### src/rtl/gpio_link_pkg.sv
// rtl/gpio_link_pkg.sv - shared image geometry and readback FSM state type for the Pi GPIO link
// READBACK_CHECKSUM_EN adds the trailing checksum state.
package gpio_link_pkg;

   localparam int DEF_HEIGHT = 20;
   localparam int DEF_WIDTH  = 30;
   localparam int DEF_DEPTH  = 3;
   localparam int IMG_BYTES  = DEF_HEIGHT * DEF_WIDTH * DEF_DEPTH;

   typedef enum logic [2:0] {
      S_IDLE    = 3'd0,
      S_FETCH   = 3'd1,
      S_LOAD    = 3'd2,
      S_PRESENT = 3'd3,
`ifdef READBACK_CHECKSUM_EN
      S_CSUM    = 3'd5,
`endif
      S_DONE    = 3'd4
   } rb_state_t;

endpackage

### src/rtl/image_readback_if.sv
// rtl/image_readback_if.sv - control, image-store read port and Pi GPIO byte port of the readback engine
interface image_readback_if #(parameter int ADDR_W = 11);

   logic              start;
   logic              read_enable;
   logic              mem_rd_en;
   logic [ADDR_W-1:0] mem_addr;
   logic [7:0]        mem_rd_data;
   logic [7:0]        gpio_out;
   logic              byte_valid;
   logic              busy;
   logic              done;
   logic              underrun;

   modport master (
      input  start, read_enable, mem_rd_data,
      output mem_rd_en, mem_addr, gpio_out, byte_valid, busy, done, underrun
   );

   modport slave (
      output start, read_enable, mem_rd_data,
      input  mem_rd_en, mem_addr, gpio_out, byte_valid, busy, done, underrun
   );

endinterface

### src/rtl/gpio_strobe_edge.sv
// rtl/gpio_strobe_edge.sv - rising-edge detector on a Pi strobe, one pulse per low-to-high transition
module gpio_strobe_edge (
   input  logic clk,
   input  logic rst,
   input  logic level,
   output logic strobe
);

   logic level_prev;

   always_ff @(posedge clk) begin
      if (rst) level_prev <= 1'b0;
      else     level_prev <= level;
   end

   assign strobe = level & ~level_prev;

endmodule

### src/rtl/image_readback.sv
// rtl/image_readback.sv - streams the stored image back to the Pi one byte per read strobe
// Define READBACK_CHECKSUM_EN to append a mod-256 sum byte after the image.
module image_readback
   import gpio_link_pkg::*;
#(
   parameter int HEIGHT = DEF_HEIGHT,
   parameter int WIDTH  = DEF_WIDTH,
   parameter int DEPTH  = DEF_DEPTH,
   parameter int ADDR_W = 11
) (
   input  logic             pi_clk,
   input  logic             rst,
   image_readback_if.master bus
);

   localparam logic [ADDR_W-1:0] LAST_ADDR = ADDR_W'(HEIGHT * WIDTH * DEPTH - 1);

   rb_state_t         state, state_nx;
   logic [ADDR_W-1:0] count;
   logic [7:0]        gpio_q;
   logic              valid_q;
   logic              underrun_q;
   logic              strobe;
   logic              accept_start;
   logic              at_last;
   logic              rd_en_c, busy_c, done_c;
`ifdef READBACK_CHECKSUM_EN
   logic [7:0]        sum_q;
`endif

   gpio_strobe_edge u_edge (
      .clk    (pi_clk),
      .rst    (rst),
      .level  (bus.read_enable),
      .strobe (strobe)
   );

   assign at_last      = (count == LAST_ADDR);
   assign accept_start = bus.start && (state == S_IDLE || state == S_DONE);

   always_ff @(posedge pi_clk) begin
      if (rst) state <= S_IDLE;
      else     state <= state_nx;
   end

   always_comb begin
      state_nx = state;
      rd_en_c  = 1'b0;
      busy_c   = 1'b0;
      done_c   = 1'b0;
      case (state)
         S_IDLE:    if (bus.start) state_nx = S_FETCH;
         S_FETCH: begin
            rd_en_c  = 1'b1;
            busy_c   = 1'b1;
            state_nx = S_LOAD;
         end
         S_LOAD: begin
            busy_c   = 1'b1;
            state_nx = S_PRESENT;
         end
         S_PRESENT: begin
            busy_c = 1'b1;
            if (strobe) begin
`ifdef READBACK_CHECKSUM_EN
               state_nx = at_last ? S_CSUM : S_FETCH;
`else
               state_nx = at_last ? S_DONE : S_FETCH;
`endif
            end
         end
`ifdef READBACK_CHECKSUM_EN
         S_CSUM: begin
            busy_c = 1'b1;
            if (strobe) state_nx = S_DONE;
         end
`endif
         S_DONE: begin
            done_c = 1'b1;
            if (bus.start) state_nx = S_FETCH;
         end
         default:   state_nx = S_IDLE;
      endcase
   end

   always_ff @(posedge pi_clk) begin
      if (rst) begin
         count      <= '0;
         gpio_q     <= '0;
         valid_q    <= 1'b0;
         underrun_q <= 1'b0;
`ifdef READBACK_CHECKSUM_EN
         sum_q      <= '0;
`endif
      end else begin
         if (accept_start) begin
            count      <= '0;
            underrun_q <= 1'b0;
`ifdef READBACK_CHECKSUM_EN
            sum_q      <= '0;
`endif
         end
         if (state == S_LOAD) begin
            gpio_q  <= bus.mem_rd_data;
            valid_q <= 1'b1;
`ifdef READBACK_CHECKSUM_EN
            sum_q   <= sum_q + bus.mem_rd_data;
`endif
         end
         if (state == S_PRESENT && strobe) begin
            valid_q <= 1'b0;
            if (!at_last) count <= count + 1'b1;
`ifdef READBACK_CHECKSUM_EN
            // The checksum byte follows the last image byte with no fetch gap.
            if (at_last) begin
               gpio_q  <= sum_q;
               valid_q <= 1'b1;
            end
`endif
         end
`ifdef READBACK_CHECKSUM_EN
         if (state == S_CSUM && strobe) valid_q <= 1'b0;
`endif
         // A strobe with nothing presented is latched even if a start lands in the same cycle.
         if (strobe && (state == S_IDLE || state == S_FETCH ||
                        state == S_LOAD || state == S_DONE))
            underrun_q <= 1'b1;
      end
   end

   assign bus.mem_rd_en  = rd_en_c;
   assign bus.mem_addr   = count;
   assign bus.gpio_out   = gpio_q;
   assign bus.byte_valid = valid_q;
   assign bus.busy       = busy_c;
   assign bus.done       = done_c;
   assign bus.underrun   = underrun_q;

endmodule

### src/flat_wrapper.sv
// flat-port wrapper written by rule: the top's interface ports become plain ports
module image_readback_flat import gpio_link_pkg::*;
#(
   parameter int HEIGHT = DEF_HEIGHT,
   parameter int WIDTH  = DEF_WIDTH,
   parameter int DEPTH  = DEF_DEPTH,
   parameter int ADDR_W = 11
)
  (pi_clk, rst, bus_start, bus_read_enable, bus_mem_rd_data, bus_mem_rd_en, bus_mem_addr, bus_gpio_out, bus_byte_valid, bus_busy, bus_done, bus_underrun);
  image_readback_if #(.ADDR_W(ADDR_W)) bus_i ();
  input  logic pi_clk;
  input  logic rst;
  input wire logic [$bits(bus_i.start)-1:0] bus_start;
  input wire logic [$bits(bus_i.read_enable)-1:0] bus_read_enable;
  input wire logic [$bits(bus_i.mem_rd_data)-1:0] bus_mem_rd_data;
  output wire logic [$bits(bus_i.mem_rd_en)-1:0] bus_mem_rd_en;
  output wire logic [$bits(bus_i.mem_addr)-1:0] bus_mem_addr;
  output wire logic [$bits(bus_i.gpio_out)-1:0] bus_gpio_out;
  output wire logic [$bits(bus_i.byte_valid)-1:0] bus_byte_valid;
  output wire logic [$bits(bus_i.busy)-1:0] bus_busy;
  output wire logic [$bits(bus_i.done)-1:0] bus_done;
  output wire logic [$bits(bus_i.underrun)-1:0] bus_underrun;
  assign bus_i.start = bus_start;
  assign bus_i.read_enable = bus_read_enable;
  assign bus_i.mem_rd_data = bus_mem_rd_data;
  assign bus_mem_rd_en = bus_i.mem_rd_en;
  assign bus_mem_addr = bus_i.mem_addr;
  assign bus_gpio_out = bus_i.gpio_out;
  assign bus_byte_valid = bus_i.byte_valid;
  assign bus_busy = bus_i.busy;
  assign bus_done = bus_i.done;
  assign bus_underrun = bus_i.underrun;
  image_readback #(.HEIGHT(HEIGHT), .WIDTH(WIDTH), .DEPTH(DEPTH), .ADDR_W(ADDR_W)) u_core (.pi_clk(pi_clk), .rst(rst), .bus(bus_i));
endmodule
### config.mk
export PLATFORM = ihp-sg13g2
export DESIGN_NAME = image_readback_flat
export DESIGN_NICKNAME = d
export VERILOG_FILES = /design/src/rtl/gpio_link_pkg.sv /design/src/rtl/image_readback_if.sv /design/src/rtl/gpio_strobe_edge.sv /design/src/rtl/image_readback.sv /design/src/flat_wrapper.sv
export SDC_FILE = /design/constraint.sdc
export NUM_CORES = 1
export LEC_CHECK = 0
export BUFFER_PORTS_ARGS = -buffer_cell sg13g2_buf_4
export CAP_MARGIN = 15
export CORE_MARGIN = 35
export CORE_UTILIZATION = 57
export CTS_CLUSTER_DIAMETER = 40
export DETAILED_ROUTE_END_ITERATION = 10
export PLACE_DENSITY = 0.95
export SETUP_SLACK_MARGIN = 0.4
export SKIP_LAST_GASP = 1
export SYNTH_ARGS = -nofsm -noshare
export SYNTH_HDL_FRONTEND = slang
export SYNTH_SLANG_ARGS = --single-unit
### constraint.sdc
create_clock -name pi_clk -period 2.95 [get_ports pi_clk]
set_input_delay 0.59 -clock pi_clk [delete_from_list [all_inputs] [get_ports pi_clk]]
set_output_delay 0.59 -clock pi_clk [all_outputs]
set_load 0.1 [all_outputs]
==> flow_summary_export.csv, run 1 <==
group,metric,value,unit
final_layout,num_antenna_cells,0,
critical_path,max_stage_delay,0.24,ns
die,dieArea,18200,sq um
detailed_routing,antenna_left,0,
clocking,clock_latency,0.21,ns
final_layout,syn_to_final_growth,30.1,%
yosys,yosysTopAreaCell,"dfrbpq_1",
die,core,3890,sq um
yosys,synth.distinct_cells,33,
pwr,vdd_drop_max,1830,uV
yosys,yosysSeqAreaShare,0.513,
detailed_routing,drc_errors,0,
clocking,cts_tree,"done",
critical_path,path_buf_inv,1,
critical_path,worst-setup-path-type,"flop to output pin",
final_layout,fin_util,0.799,
clocking,cts_setup_buffers,0,
clocking,cts-htree-levels,2,
place,io_buffers,35,
clocking,clock-sinks,25,
critical_path,crit_chain,"nor2_1 -> and2_1 -> buf_4",
timing,setup-violations-final,0,
yosys,yosysTopAreaCellShare,0.513,
clocking,clk_pin_slew,0.07,ns
timing,setup_slack,1.34,ns
detailed_routing,wl_metal3,2120,um
grt,grt_pass1_vias,1146,
die,fp-row-count,16,
grt,grt_max_degree,9,
timing,timing.setup.tns,0,ns
yosys,avgSynthCellArea,16.5,sq um
die,ios,36,
critical_path,crit_required,2.36,ns
flow_run,cap_violations,0,
yosys,yosys_register_bits,25,
pwr,power.density,220,nW/um^2
detailed_routing,viasPerCell,5.54,
place,finalWeightedCongestion,0.535,
clocking,cts-root-buf,"buf_2",
critical_path,end_kind,"output pin",
critical_path,critPathTopFamily,"simple AND/OR/NAND/NOR gates",
yosys,synth_cells,145,
yosys,mappedNetlistArea,2390,sq um
grt,antenna_found_initial,0,
die,initial_core_util,0.614,
worst_hold_path,hp-class,"flop to flop",
detailed_routing,wl_metal4,190,um
timing,period_share,0.547,
yosys,yosysWarnings,1,
grt,grt_pass1_wl,7600,um
final_layout,finalNetCount,224,
critical_path,cp_max_fo,6,
timing,fin_hold_ws,0.309,ns
timing,max_freq,0.620,GHz
detailed_routing,drt_iter0_drc,61,
timing,finalClockSkew,0.00907,ns
critical_path,critPathLaunchType,"flop",
timing,maxSlewViolCount,0,
timing,final.min_clock_period,1.61,ns
detailed_routing,vias,1179,
die,tap_cells,0,
grt,grt_use_total,0.0386,
run_status,outcome,"completed",
timing,hold_violations,0,
critical_path,cpMaxStageDelayCell,"dfrbpq_1",
die,die_w,135,um
place,dp.final_hpwl,4210,um
clocking,hold_buffers,0,
timing,drv_fanout,0,
detailed_routing,wl_metal2,2650,um
timing,max_slew.worst_pin.slew,0.292,ns
yosys,yosys-top-cells-area,"dfrbpq_1 51%, nand2_1 7.9%, a21oi_1 5.7%, and2_1 3.0%, nor2_1 2.7%",
detailed_routing,dr.pass1.iters,4,
die,die_h,135,um
detailed_routing,wl_per_cell,23.3,um
detailed_routing,drt-total-wl,4960,um
timing,rsz0062_at_grt,"no",
place,place_worst_setup_slack,1.33,ns
pwr,p_leak,69.6,nW
grt,grt_overflow,0,
final_layout,drive_above_1_share,0.230,
timing,slew_headroom,0.883,
clocking,clockBufferDepth,2,
critical_path,crit_arrival,1.02,ns
clocking,numCtsBuffers,5,
clocking,cts_resized,0,
==> flip-flops by register name, indices dropped and copies added, names as in the netlist <==
signal,count
u_core.bus.underrun,1
u_core.state,3
u_core.bus.byte_valid,1
u_core.bus.mem_addr,11
u_core.bus.gpio_out,8
u_core.u_edge.level_prev,1
==> stage by stage <==
| stage | total power, W | instance area, sq um | instances |
|---|---|---|---|
| after floorplan | 0.000556 | 2560 | 169 |
| after global placement | 0.000585 | 3050 | 205 |
| after detailed placement | 0.000586 | 3050 | 205 |
| after CTS | 0.000688 | 3110 | 213 |
| after global routing | 0.000707 | 3110 | 213 |
| final | 0.000685 | 3110 | 213 |
==> final timing paths <==
| check | startpoint | to | slack, ns | cells past startpoint |
|---|---|---|---|---|
| setup / recovery | u_core.state[0]$_SDFFE_PP0P_ | bus_done | 1.34 | 3 |
| hold / removal | u_core.bus.underrun$_SDFFE_PP0P_ | u_core.bus.underrun$_SDFFE_PP0P_ | 0.31 | 2 |
| setup reg to reg | u_core.state[0]$_SDFFE_PP0P_ | u_core.bus.mem_addr[3]$_SDFF_PP0_ | 1.70 | 5 |
| hold reg to reg | u_core.bus.underrun$_SDFFE_PP0P_ | u_core.bus.underrun$_SDFFE_PP0P_ | 0.31 | 2 |
==> where the power goes <==
group / internal (W) / switching [W] / total, W
combinational: 0.0000294 / 0.0000730 / 0.000102
clock: 0.0000371 / 0.0000706 / 0.000108
sequential: 0.000469 / 0.00000564 / 0.000474
==> metal layers <==
metal,share of wire,GRT usage
Metal4,0.038,0
Metal2,0.53,0.101
Metal5,0,0
Metal3,0.43,0.0582
==> kinds of logic after synthesis <==
group | Yosys count | synth area share
buffers and inverters | 11 | 0.0418
muxes | 2 | 0.0152
AOI/OAI and AO/OA | 26 | 0.107
xor gates and xnor gates | 2 | 0.0121
DFF | 25 | 0.513
and+or+nand+nor | 78 | 0.308
other | 1 | 0.00304
==> worst min-delay path, stage by stage, from the launching register on <==
cell and delay, ns:
dfrbpq_1 0.20, nand2_1 0.04, a21oi_1 0.05
==> synth_stat cells <==
cell      instances
and3_1            1
nand4_1           4
or2_2             2
tiehi             1
nor2_2            1
xnor2_1           1
nor2b_1           2
nand2b_2          1
a21o_1            1
xor2_1            1
or2_1             2
buf_1             2
o21ai_1           7
or4_1             2
mux2_1            2
a21oi_1          15
nand2_1          26
inv_1             6
nor3_1            3
nor4_1            2
buf_8             1
nand2b_1          2
a21oi_2           1
nor4_2            2
nand3_1           4
dfrbpq_1         25
nor3_2            1
or3_2             1
nor2_1            9
nand3b_1          5
a221oi_1          2
buf_4             2
and2_1            8
==> area by class of cell <==
| class | count | area [sq um] |
|---|---|---|
| sequential | 25 | 1220 |
| fill | 164 | 780 |
| inverter | 6 | 32.7 |
| multi-input combinational | 108 | 1060 |
| clock buffer | 5 | 45.4 |
| timing repair buffer | 41 | 552 |
| clock inverter | 3 | 16.3 |
| tie | 25 | 181 |
==> placed cells by master (no fill, tap or decap), types with 3 or more instances in the layout <==
| cell | n |
|---|---|
| buf_2 | 5 |
| a21oi_1 | 15 |
| dfrbpq_1 | 25 |
| nor3_1 | 3 |
| inv_1 | 9 |
| o21ai_1 | 7 |
| nand3b_1 | 5 |
| nand4_1 | 4 |
| nand3_1 | 4 |
| nor2_1 | 9 |
| nand2_1 | 26 |
| buf_1 | 6 |
| tiehi | 25 |
| and2_1 | 8 |
| buf_4 | 35 |
Power figures use the tool's default switching activity.
==> run 2, diff against run 1 <==
--- a/config.mk
+++ b/config.mk
@@ -5,13 +5,14 @@
 export SDC_FILE = /design/constraint.sdc
 export NUM_CORES = 1
 export LEC_CHECK = 0
+export ABC_AREA = 1
 export BUFFER_PORTS_ARGS = -buffer_cell sg13g2_buf_4
 export CAP_MARGIN = 15
 export CORE_MARGIN = 35
-export CORE_UTILIZATION = 57
+export CORE_UTILIZATION = 53
 export CTS_CLUSTER_DIAMETER = 40
 export DETAILED_ROUTE_END_ITERATION = 10
-export PLACE_DENSITY = 0.95
+export PLACE_DENSITY = 0.89
 export SETUP_SLACK_MARGIN = 0.4
 export SKIP_LAST_GASP = 1
 export SYNTH_ARGS = -nofsm -noshare
==> constraint.sdc (replaced) <==
create_clock -name pi_clk -period 1.6 [get_ports pi_clk]
set_input_delay 0.32 -clock pi_clk [delete_from_list [all_inputs] [get_ports pi_clk]]
set_output_delay 0.32 -clock pi_clk [all_outputs]
set_load 0.1 [all_outputs]
==> flow_summary_export.csv, run 2 <==
group,metric,value,unit
detailed_routing,drt-total-wl,5260,um
clocking,clk_pin_slew,0.08,ns
critical_path,crit_required,1.28,ns
detailed_routing,wl_metal2,2670,um
die,dieArea,18900,sq um
pwr,p_total,0.00151,W
final_layout,layout_common_cells,"36 x buf_4, 25 x inv_1, 25 x tiehi",
grt,grtUsagemetal3,0.0607,
clocking,clock_latency,0.20,ns
flow_run,cap_violations,0,
clocking,cts-htree-levels,2,
place,dp_cells,226,
timing,rsz0062_at_grt,"no",
grt,grt_max_degree,9,
detailed_routing,viasPerCell,5.43,
final_layout,syn_to_final_growth,33.0,%
die,ios,36,
timing,drv_fanout,0,
pwr,vdd_drop_max,3520,uV
clocking,numCtsBuffers,5,
critical_path,r2r-start,"u_core.state[0]$_SDFFE_PP0P_",
yosys,yosys-top-cells-area,"dfrbpq_1 51%, a21oi_1 7.9%, nand2_1 5.7%, inv_1 5.0%, o21ai_1 4.9%",
grt,grt_util_metal2,0.0904,
grt,grt_pass1_vias,1220,
detailed_routing,wl_metal3,2400,um
timing,setup-violations-final,0,
run_status,outcome,"completed",
die,tap_cells,0,
final_layout,num_antenna_cells,0,
detailed_routing,wl_per_cell,22.3,um
place,finalWeightedCongestion,0.530,
timing,maxSlewViolCount,0,
yosys,yosysTopAreaCellShare,0.508,
critical_path,crit_arrival,0.81,ns
critical_path,critPathLaunchType,"flop",
pwr,power.density,473,nW/um^2
timing,max_freq,0.886,GHz
detailed_routing,dr.pass1.iters,4,
yosys,yosysSeqAreaShare,0.508,
grt,top_usage_layer,"Metal2",
timing,slew_headroom,0.904,
critical_path,ff2ff_setup_slack,0.52,ns
timing,finalClockSkew,0.00732,ns
die,die_w,137,um
timing,period_share,0.706,
die,fp-row-count,17,
critical_path,worst-setup-path-type,"flop to output pin",
grt,grt_overflow,0,
final_layout,drive_above_1_share,0.275,
clocking,cts-root-buf,"buf_2",
timing,max_slew.worst_pin.slew,0.240,ns
yosys,synth.most_common_cell,"dfrbpq_1",
grt,globalRoutemetal4Util,0,
die,initial_core_util,0.558,
die,die_h,137,um
detailed_routing,vias,1281,
critical_path,cp_max_fo,5,
final_layout,largest_reg_flops,11,
final_layout,mostFrequentLayoutCell,"buf_4",
clocking,clock-sinks,25,
timing,timing.setup.tns,0,ns
critical_path,worstSetupEndpoint,"bus_busy",
yosys,avgSynthCellArea,14.4,sq um
yosys,mappedNetlistArea,2410,sq um
detailed_routing,antenna_left,0,
place,dp.final_hpwl,4370,um
yosys,synth.distinct_cells,22,
detailed_routing,drt_iter0_drc,66,
place,io_buffers,35,
pwr,p_leak,90.0,nW
yosys,yosysWarnings,1,
final_layout,finalNetCount,247,
yosys,yosys_most_used_dff,"dfrbpq_1",
grt,grt_pass1_wl,7900,um
timing,final.min_clock_period,1.13,ns
final_layout,instances_no_fill,236,
yosys,yosysTopAreaCell,"dfrbpq_1",
yosys,synth_cells,167,
yosys,yosys_register_bits,25,
yosys,synth_commonest_cells,"25 x dfrbpq_1, 22 x inv_1, 21 x a21oi_1, 19 x nand2_1, 13 x o21ai_1",
critical_path,reg2reg_depth,8,
die,core,4320,sq um
detailed_routing,drc_errors,0,
detailed_routing,wl_metal4,192,um
critical_path,r2r-end,"u_core.bus.mem_addr[6]$_SDFF_PP0_",
worst_hold_path,hp-class,"input port to flop",
timing,hold_violations,0,
critical_path,end_kind,"output pin",
clocking,clockBufferDepth,2,
grt,grt_use_total,0.0370,
grt,antenna_found_initial,0,
critical_path,critPathLaunch,"u_core.state[0]$_SDFFE_PP0P_",
clocking,cts_tree,"done",
run 2: metal layers:
| metal | vias up | share of wire |
|---|---|---|
| Metal1 | 677 | - |
| Metal2 | 562 | 0.51 |
| Metal3 | 42 | 0.46 |
| Metal4 | 0 | 0.037 |
| Metal5 | - | 0 |
run 2: final cells by class:
| class | count | area [sq um] |
|---|---|---|
| clock inverter | 3 | 16.3 |
| fill | 202 | 1110 |
| timing repair buffer | 41 | 559 |
| multi-input combinational | 113 | 1030 |
| tie | 25 | 181 |
| sequential | 25 | 1240 |
| inverter | 24 | 134 |
| clock buffer | 5 | 45.4 |
run 2: how the worst min path moves through the flow:
stage	start	slack (ns)	endpoint	depth (start not counted)
finish	rst	0.25	u_core.state[1]$_SDFFE_PP0P_	2
global route	rst	0.22	u_core.state[1]$_SDFFE_PP0P_	2
global placement	u_core.bus.gpio_out[1]$_SDFFE_PP0P_	0.28	u_core.bus.gpio_out[1]$_SDFFE_PP0P_	2
detailed placement	u_core.bus.gpio_out[1]$_SDFFE_PP0P_	0.28	u_core.bus.gpio_out[1]$_SDFFE_PP0P_	2
floorplan	u_core.state[2]$_SDFFE_PP0P_	0.34	u_core.state[2]$_SDFFE_PP0P_	2
CTS	rst	0.24	u_core.state[1]$_SDFFE_PP0P_	2
run 2: stage by stage:
step | util | setup WS (ns) | hold WS, ns | cell area, sq um
5_1_grt | 0.742 | 0.406 | 0.221 | 3200
6_report | 0.742 | 0.471 | 0.247 | 3200
2_1_floorplan | - | 0.410 | 0.344 | 2610
3_5_place_dp | 0.722 | 0.412 | 0.282 | 3120
4_1_cts | 0.736 | 0.416 | 0.239 | 3180
3_3_place_gp | 0.722 | 0.498 | 0.279 | 3120
run 2: cells by family after synthesis:
| group | Yosys count | synth area share |
|---|---|---|
| other cells | 1 | 0.00301 |
| flops | 25 | 0.508 |
| simple gates | 75 | 0.273 |
| buf+inv | 28 | 0.0685 |
| compound gates | 38 | 0.148 |
run 2: timing repair:
action                     4_1_cts  5_1_grt
setup buffers                    0        2
hold buffers                     0        0
setup endpoints to repair        0        4
gates resized for setup          0        2
run 2: worst max-delay path, cell delays in order, from the launching register on:
cell      delay [ns]
dfrbpq_1        0.25
nor2_2          0.09
nor2_2          0.08
buf_4           0.18
run 2: report_power, final:
| part | total (W) | internal, W | switching, W |
|---|---|---|---|
| Clock | 0.000202 | 0.0000686 | 0.000133 |
| Combinational | 0.000381 | 0.000101 | 0.000280 |
| Sequential | 0.000932 | 0.000907 | 0.0000247 |
| Total | 0.00151 | 0.00108 | 0.000438 |
==> run 3, diff against run 2 <==
--- a/config.mk
+++ b/config.mk
@@ -5,14 +5,14 @@
 export SDC_FILE = /design/constraint.sdc
 export NUM_CORES = 1
 export LEC_CHECK = 0
-export ABC_AREA = 1
+export ABC_AREA = 0
 export BUFFER_PORTS_ARGS = -buffer_cell sg13g2_buf_4
 export CAP_MARGIN = 15
 export CORE_MARGIN = 35
-export CORE_UTILIZATION = 53
+export CORE_UTILIZATION = 48
 export CTS_CLUSTER_DIAMETER = 40
 export DETAILED_ROUTE_END_ITERATION = 10
-export PLACE_DENSITY = 0.89
+export PLACE_DENSITY = 0.86
 export SETUP_SLACK_MARGIN = 0.4
 export SKIP_LAST_GASP = 1
 export SYNTH_ARGS = -nofsm -noshare
==> constraint.sdc (replaced) <==
create_clock -name pi_clk -period 1 [get_ports pi_clk]
set_input_delay 0.2 -clock pi_clk [delete_from_list [all_inputs] [get_ports pi_clk]]
set_output_delay 0.2 -clock pi_clk [all_outputs]
set_load 0.1 [all_outputs]
==> flow_summary_export.csv, run 3 <==
group,metric,value,unit
clocking,hold_buffers,0,
yosys,synthMuxAreaShare,0.0152,
yosys,synth.most_common_cell,"nand2_1",
yosys,synthXorXnorAreaFrac,0.0121,
die,die_h,141,um
yosys,synth_cells,145,
yosys,yosysWarnings,1,
die,die_w,141,um
place,placed_area,3330,sq um
place,dp.final_hpwl,4760,um
place,place_worst_setup_slack,-0.109,ns
run_status,haltStage,"clock tree synthesis (4_1_cts)",
yosys,yosysTopAreaCellShare,0.513,
yosys,yosys_most_used_dff,"dfrbpq_1",
clocking,clock-sinks,25,
die,fp-row-count,17,
yosys,yosys_register_bits,25,
yosys,synth_commonest_cells,"26 x nand2_1, 25 x dfrbpq_1, 15 x a21oi_1, 9 x nor2_1, 8 x and2_1",
yosys,yosysTopAreaCell,"dfrbpq_1",
clocking,cts-root-buf,"buf_4",
clocking,numCtsBuffers,5,
yosys,mappedNetlistArea,2390,sq um
yosys,synth_compound_area_frac,0.107,
clocking,cts-htree-levels,2,
die,ios,36,
yosys,avgSynthCellArea,16.5,sq um
yosys,synth-simple-area-share,0.308,
clocking,cts_resized,88,
run_status,firstError,"[ERROR DPL-0038] Utilization greater than 100%, impossible to legalize",
yosys,yosys-top-cells-area,"dfrbpq_1 51%, nand2_1 7.9%, a21oi_1 5.7%, and2_1 3.0%, nor2_1 2.7%",
clocking,cts_setup_buffers,32,
place,io_buffers,35,
place,finalWeightedCongestion,0.484,
yosys,synth_comb_area_leader,"simple AND/OR/NAND/NOR gates",
yosys,synth.distinct_cells,33,
die,initial_core_util,0.531,
run_status,outcome,"aborted with a tool error",
yosys,yosysSeqAreaShare,0.513,
clocking,clockBufferDepth,2,
## run 3: kinds of logic after synthesis
family,count (synthesis)
other cells,1
xor+xnor,2
mux,2
buf+inv,11
simple gates,78
compound gates,26
flops,25
## run 3: through the flow
stage,cells,util
floorplan,169,-
global placement,223,0.739
detailed placement,223,0.739
==> run 4, diff against run 3 <==
--- a/config.mk
+++ b/config.mk
@@ -8,12 +8,10 @@
 export ABC_AREA = 0
 export BUFFER_PORTS_ARGS = -buffer_cell sg13g2_buf_4
 export CAP_MARGIN = 15
-export CORE_MARGIN = 35
-export CORE_UTILIZATION = 48
-export CTS_CLUSTER_DIAMETER = 40
+export CORE_AREA = 35 35 126 129
 export DETAILED_ROUTE_END_ITERATION = 10
-export PLACE_DENSITY = 0.86
-export SETUP_SLACK_MARGIN = 0.4
+export DIE_AREA = 0 0 161 164
+export PLACE_DENSITY_LB_ADDON = 0.15
 export SKIP_LAST_GASP = 1
 export SYNTH_ARGS = -nofsm -noshare
 export SYNTH_HDL_FRONTEND = slang
==> constraint.sdc (replaced) <==
create_clock -name pi_clk -period 1.3 [get_ports pi_clk]
set_input_delay 0.26 -clock pi_clk [delete_from_list [all_inputs] [get_ports pi_clk]]
set_output_delay 0.26 -clock pi_clk [all_outputs]
set_load 0.1 [all_outputs]
==> flow_summary_export.csv, run 4 (same netlist as run 1, synthesis figures left out) <==
group,metric,value,unit
run_status,outcome,"completed",
detailed_routing,drt-total-wl,5470,um
clocking,cts-htree-levels,2,
worst_hold_path,hp-class,"input port to flop",
die,fp-row-count,24,
grt,grt_util_metal2,0.0732,
critical_path,max_stage_delay,0.24,ns
detailed_routing,dr.pass1.iters,4,
timing,slew_headroom,0.880,
pwr,power.density,517,nW/um^2
place,finalWeightedCongestion,0.496,
grt,grt_pass1_wl,8350,um
clocking,numCtsBuffers,5,
critical_path,r2r-end,"u_core.bus.mem_addr[10]$_SDFF_PP0_",
final_layout,instances_no_fill,216,
timing,period_share,0.922,
die,initial_core_util,0.290,
clocking,clock-sinks,25,
grt,grt_overflow,0,
critical_path,worst-setup-path-type,"flop to output pin",
critical_path,crit_required,1.04,ns
critical_path,worstSetupEndpoint,"bus_done",
timing,maxSlewViolCount,0,
die,ios,36,
critical_path,crit_chain,"nor2_1 -> and2_1 -> buf_4",
critical_path,reg2reg_depth,5,
final_layout,drive_above_1_share,0.264,
critical_path,cpMaxStageDelayCell,"dfrbpq_1",
grt,globalRoutemetal4Util,0,
grt,grt_use_total,0.0289,
detailed_routing,drc_errors,0,
critical_path,critPathLaunchType,"flop",
pwr,p_int,0.00129,W
timing,final.min_clock_period,1.20,ns
final_layout,largest_reg_flops,11,
pwr,p_leak,328,nW
die,dieArea,26400,sq um
final_layout,fin_area,3170,sq um
timing,max_slew.worst_pin.slew,0.301,ns
final_layout,mostFrequentLayoutCell,"buf_4",
final_layout,layout_common_cells,"40 x buf_4, 26 x nand2_1, 25 x tiehi",
place,placed_area,3080,sq um
critical_path,critPathLaunch,"u_core.state[0]$_SDFFE_PP0P_",
critical_path,crit_arrival,0.94,ns
pwr,comb_power_share,0.143,
timing,finalClockSkew,0.00579,ns
timing,hold_violations,0,
final_layout,syn_to_final_growth,32.8,%
grt,grt_pass1_vias,1204,
critical_path,end_kind,"output pin",
final_layout,num_antenna_cells,0,
final_layout,finalNetCount,227,
grt,grtUsagemetal3,0.0455,
critical_path,path_buf_inv,1,
clocking,cts_tree,"done",
grt,antenna_found_initial,0,
clocking,clk_pin_slew,0.05,ns
die,tap_cells,0,
critical_path,r2r-start,"u_core.state[0]$_SDFFE_PP0P_",
flow_run,cap_violations,0,
clocking,clockBufferDepth,2,
clocking,clock_latency,0.19,ns
detailed_routing,viasPerCell,5.29,
timing,rsz0062_at_grt,"no",
die,die_w,161,um
pwr,vdd_drop_max,2180,uV
pwr,power.switching,0.000350,W
pwr,switching_share,0.213,
timing,timing.setup.tns,0,ns
critical_path,critPathTopFamily,"simple AND/OR/NAND/NOR gates",
place,dp.final_hpwl,4520,um
pwr,seq_power_share,0.662,
final_layout,fin_util,0.386,
pwr,clockPowerShare,0.195,
timing,setup-violations-final,0,
detailed_routing,wl_per_cell,25.3,um
detailed_routing,vias,1143,
critical_path,worst-path-stages,3,
clocking,cts_resized,0,
critical_path,ff2ff_setup_slack,0.13,ns
die,die_h,164,um
critical_path,cp_max_fo,6,
detailed_routing,antenna_left,0,
grt,grt_max_degree,9,
timing,max_freq,0.834,GHz
detailed_routing,drt_iter0_drc,24,
die,core,8230,sq um
grt,top_usage_layer,"Metal2",
place,io_buffers,35,
timing,drv_fanout,0,
clocking,cts-root-buf,"buf_4",
place,dp_cells,207,
-- run 4: power groups by stage --
stage / Clock [W] / Sequential [W] / Combinational (W)
after floorplan: 0 / 0.00116 / 0.0000988
after global placement: 0 / 0.00110 / 0.000236
after detailed placement: 0 / 0.00110 / 0.000238
after CTS: 0.000340 / 0.00108 / 0.000238
after global routing: 0.000367 / 0.00109 / 0.000252
final: 0.000321 / 0.00109 / 0.000235
-- run 4: how the worst min path moves through the flow --
stage	start	to	slack [ns]	cells past startpoint
6_report	rst	u_core.state[2]$_SDFFE_PP0P_	0.21	2
5_1_grt	bus_read_enable	u_core.u_edge.level_prev$_SDFF_PP0_	0.20	2
4_1_cts	rst	u_core.state[2]$_SDFFE_PP0P_	0.21	2
3_5_place_dp	u_core.bus.underrun$_SDFFE_PP0P_	u_core.bus.underrun$_SDFFE_PP0P_	0.29	2
3_3_place_gp	u_core.bus.gpio_out[1]$_SDFFE_PP0P_	u_core.bus.gpio_out[1]$_SDFFE_PP0P_	0.29	2
2_1_floorplan	u_core.state[2]$_SDFFE_PP0P_	u_core.state[1]$_SDFFE_PP0P_	0.29	1
-- run 4: repair_timing --
action,in CTS,in global routing
setup endpoints to repair,0,4
hold buffers,0,0
setup buffers,0,1
-- run 4: metal layers --
layer | vias to the layer above | wire, um
Metal1 | 633 | -
Metal2 | 505 | 3080
Metal3 | 5 | 2360
Metal4 | 0 | 36
Metal5 | - | 0
-- run 4: through the flow --
stage	total power [W]	worst slack, ns	hold WS [ns]
6_report	0.00164	0.101	0.214
3_3_place_gp	0.00134	0.0321	0.288
2_1_floorplan	0.00126	0.0911	0.288
4_1_cts	0.00166	0.0121	0.207
5_1_grt	0.00170	0.0155	0.200
3_5_place_dp	0.00134	-0.0252	0.294
-- run 4: cell type report --
type                    instances  area, sq um
clock buffers                   5         72.6
clock inverters                 3         16.3
fillers                       550         5060
inverters                       6         32.7
multi-input cells             108         1060
flip-flops and latches         25         1240
tie cells                      25          181
repair buffers                 44          573
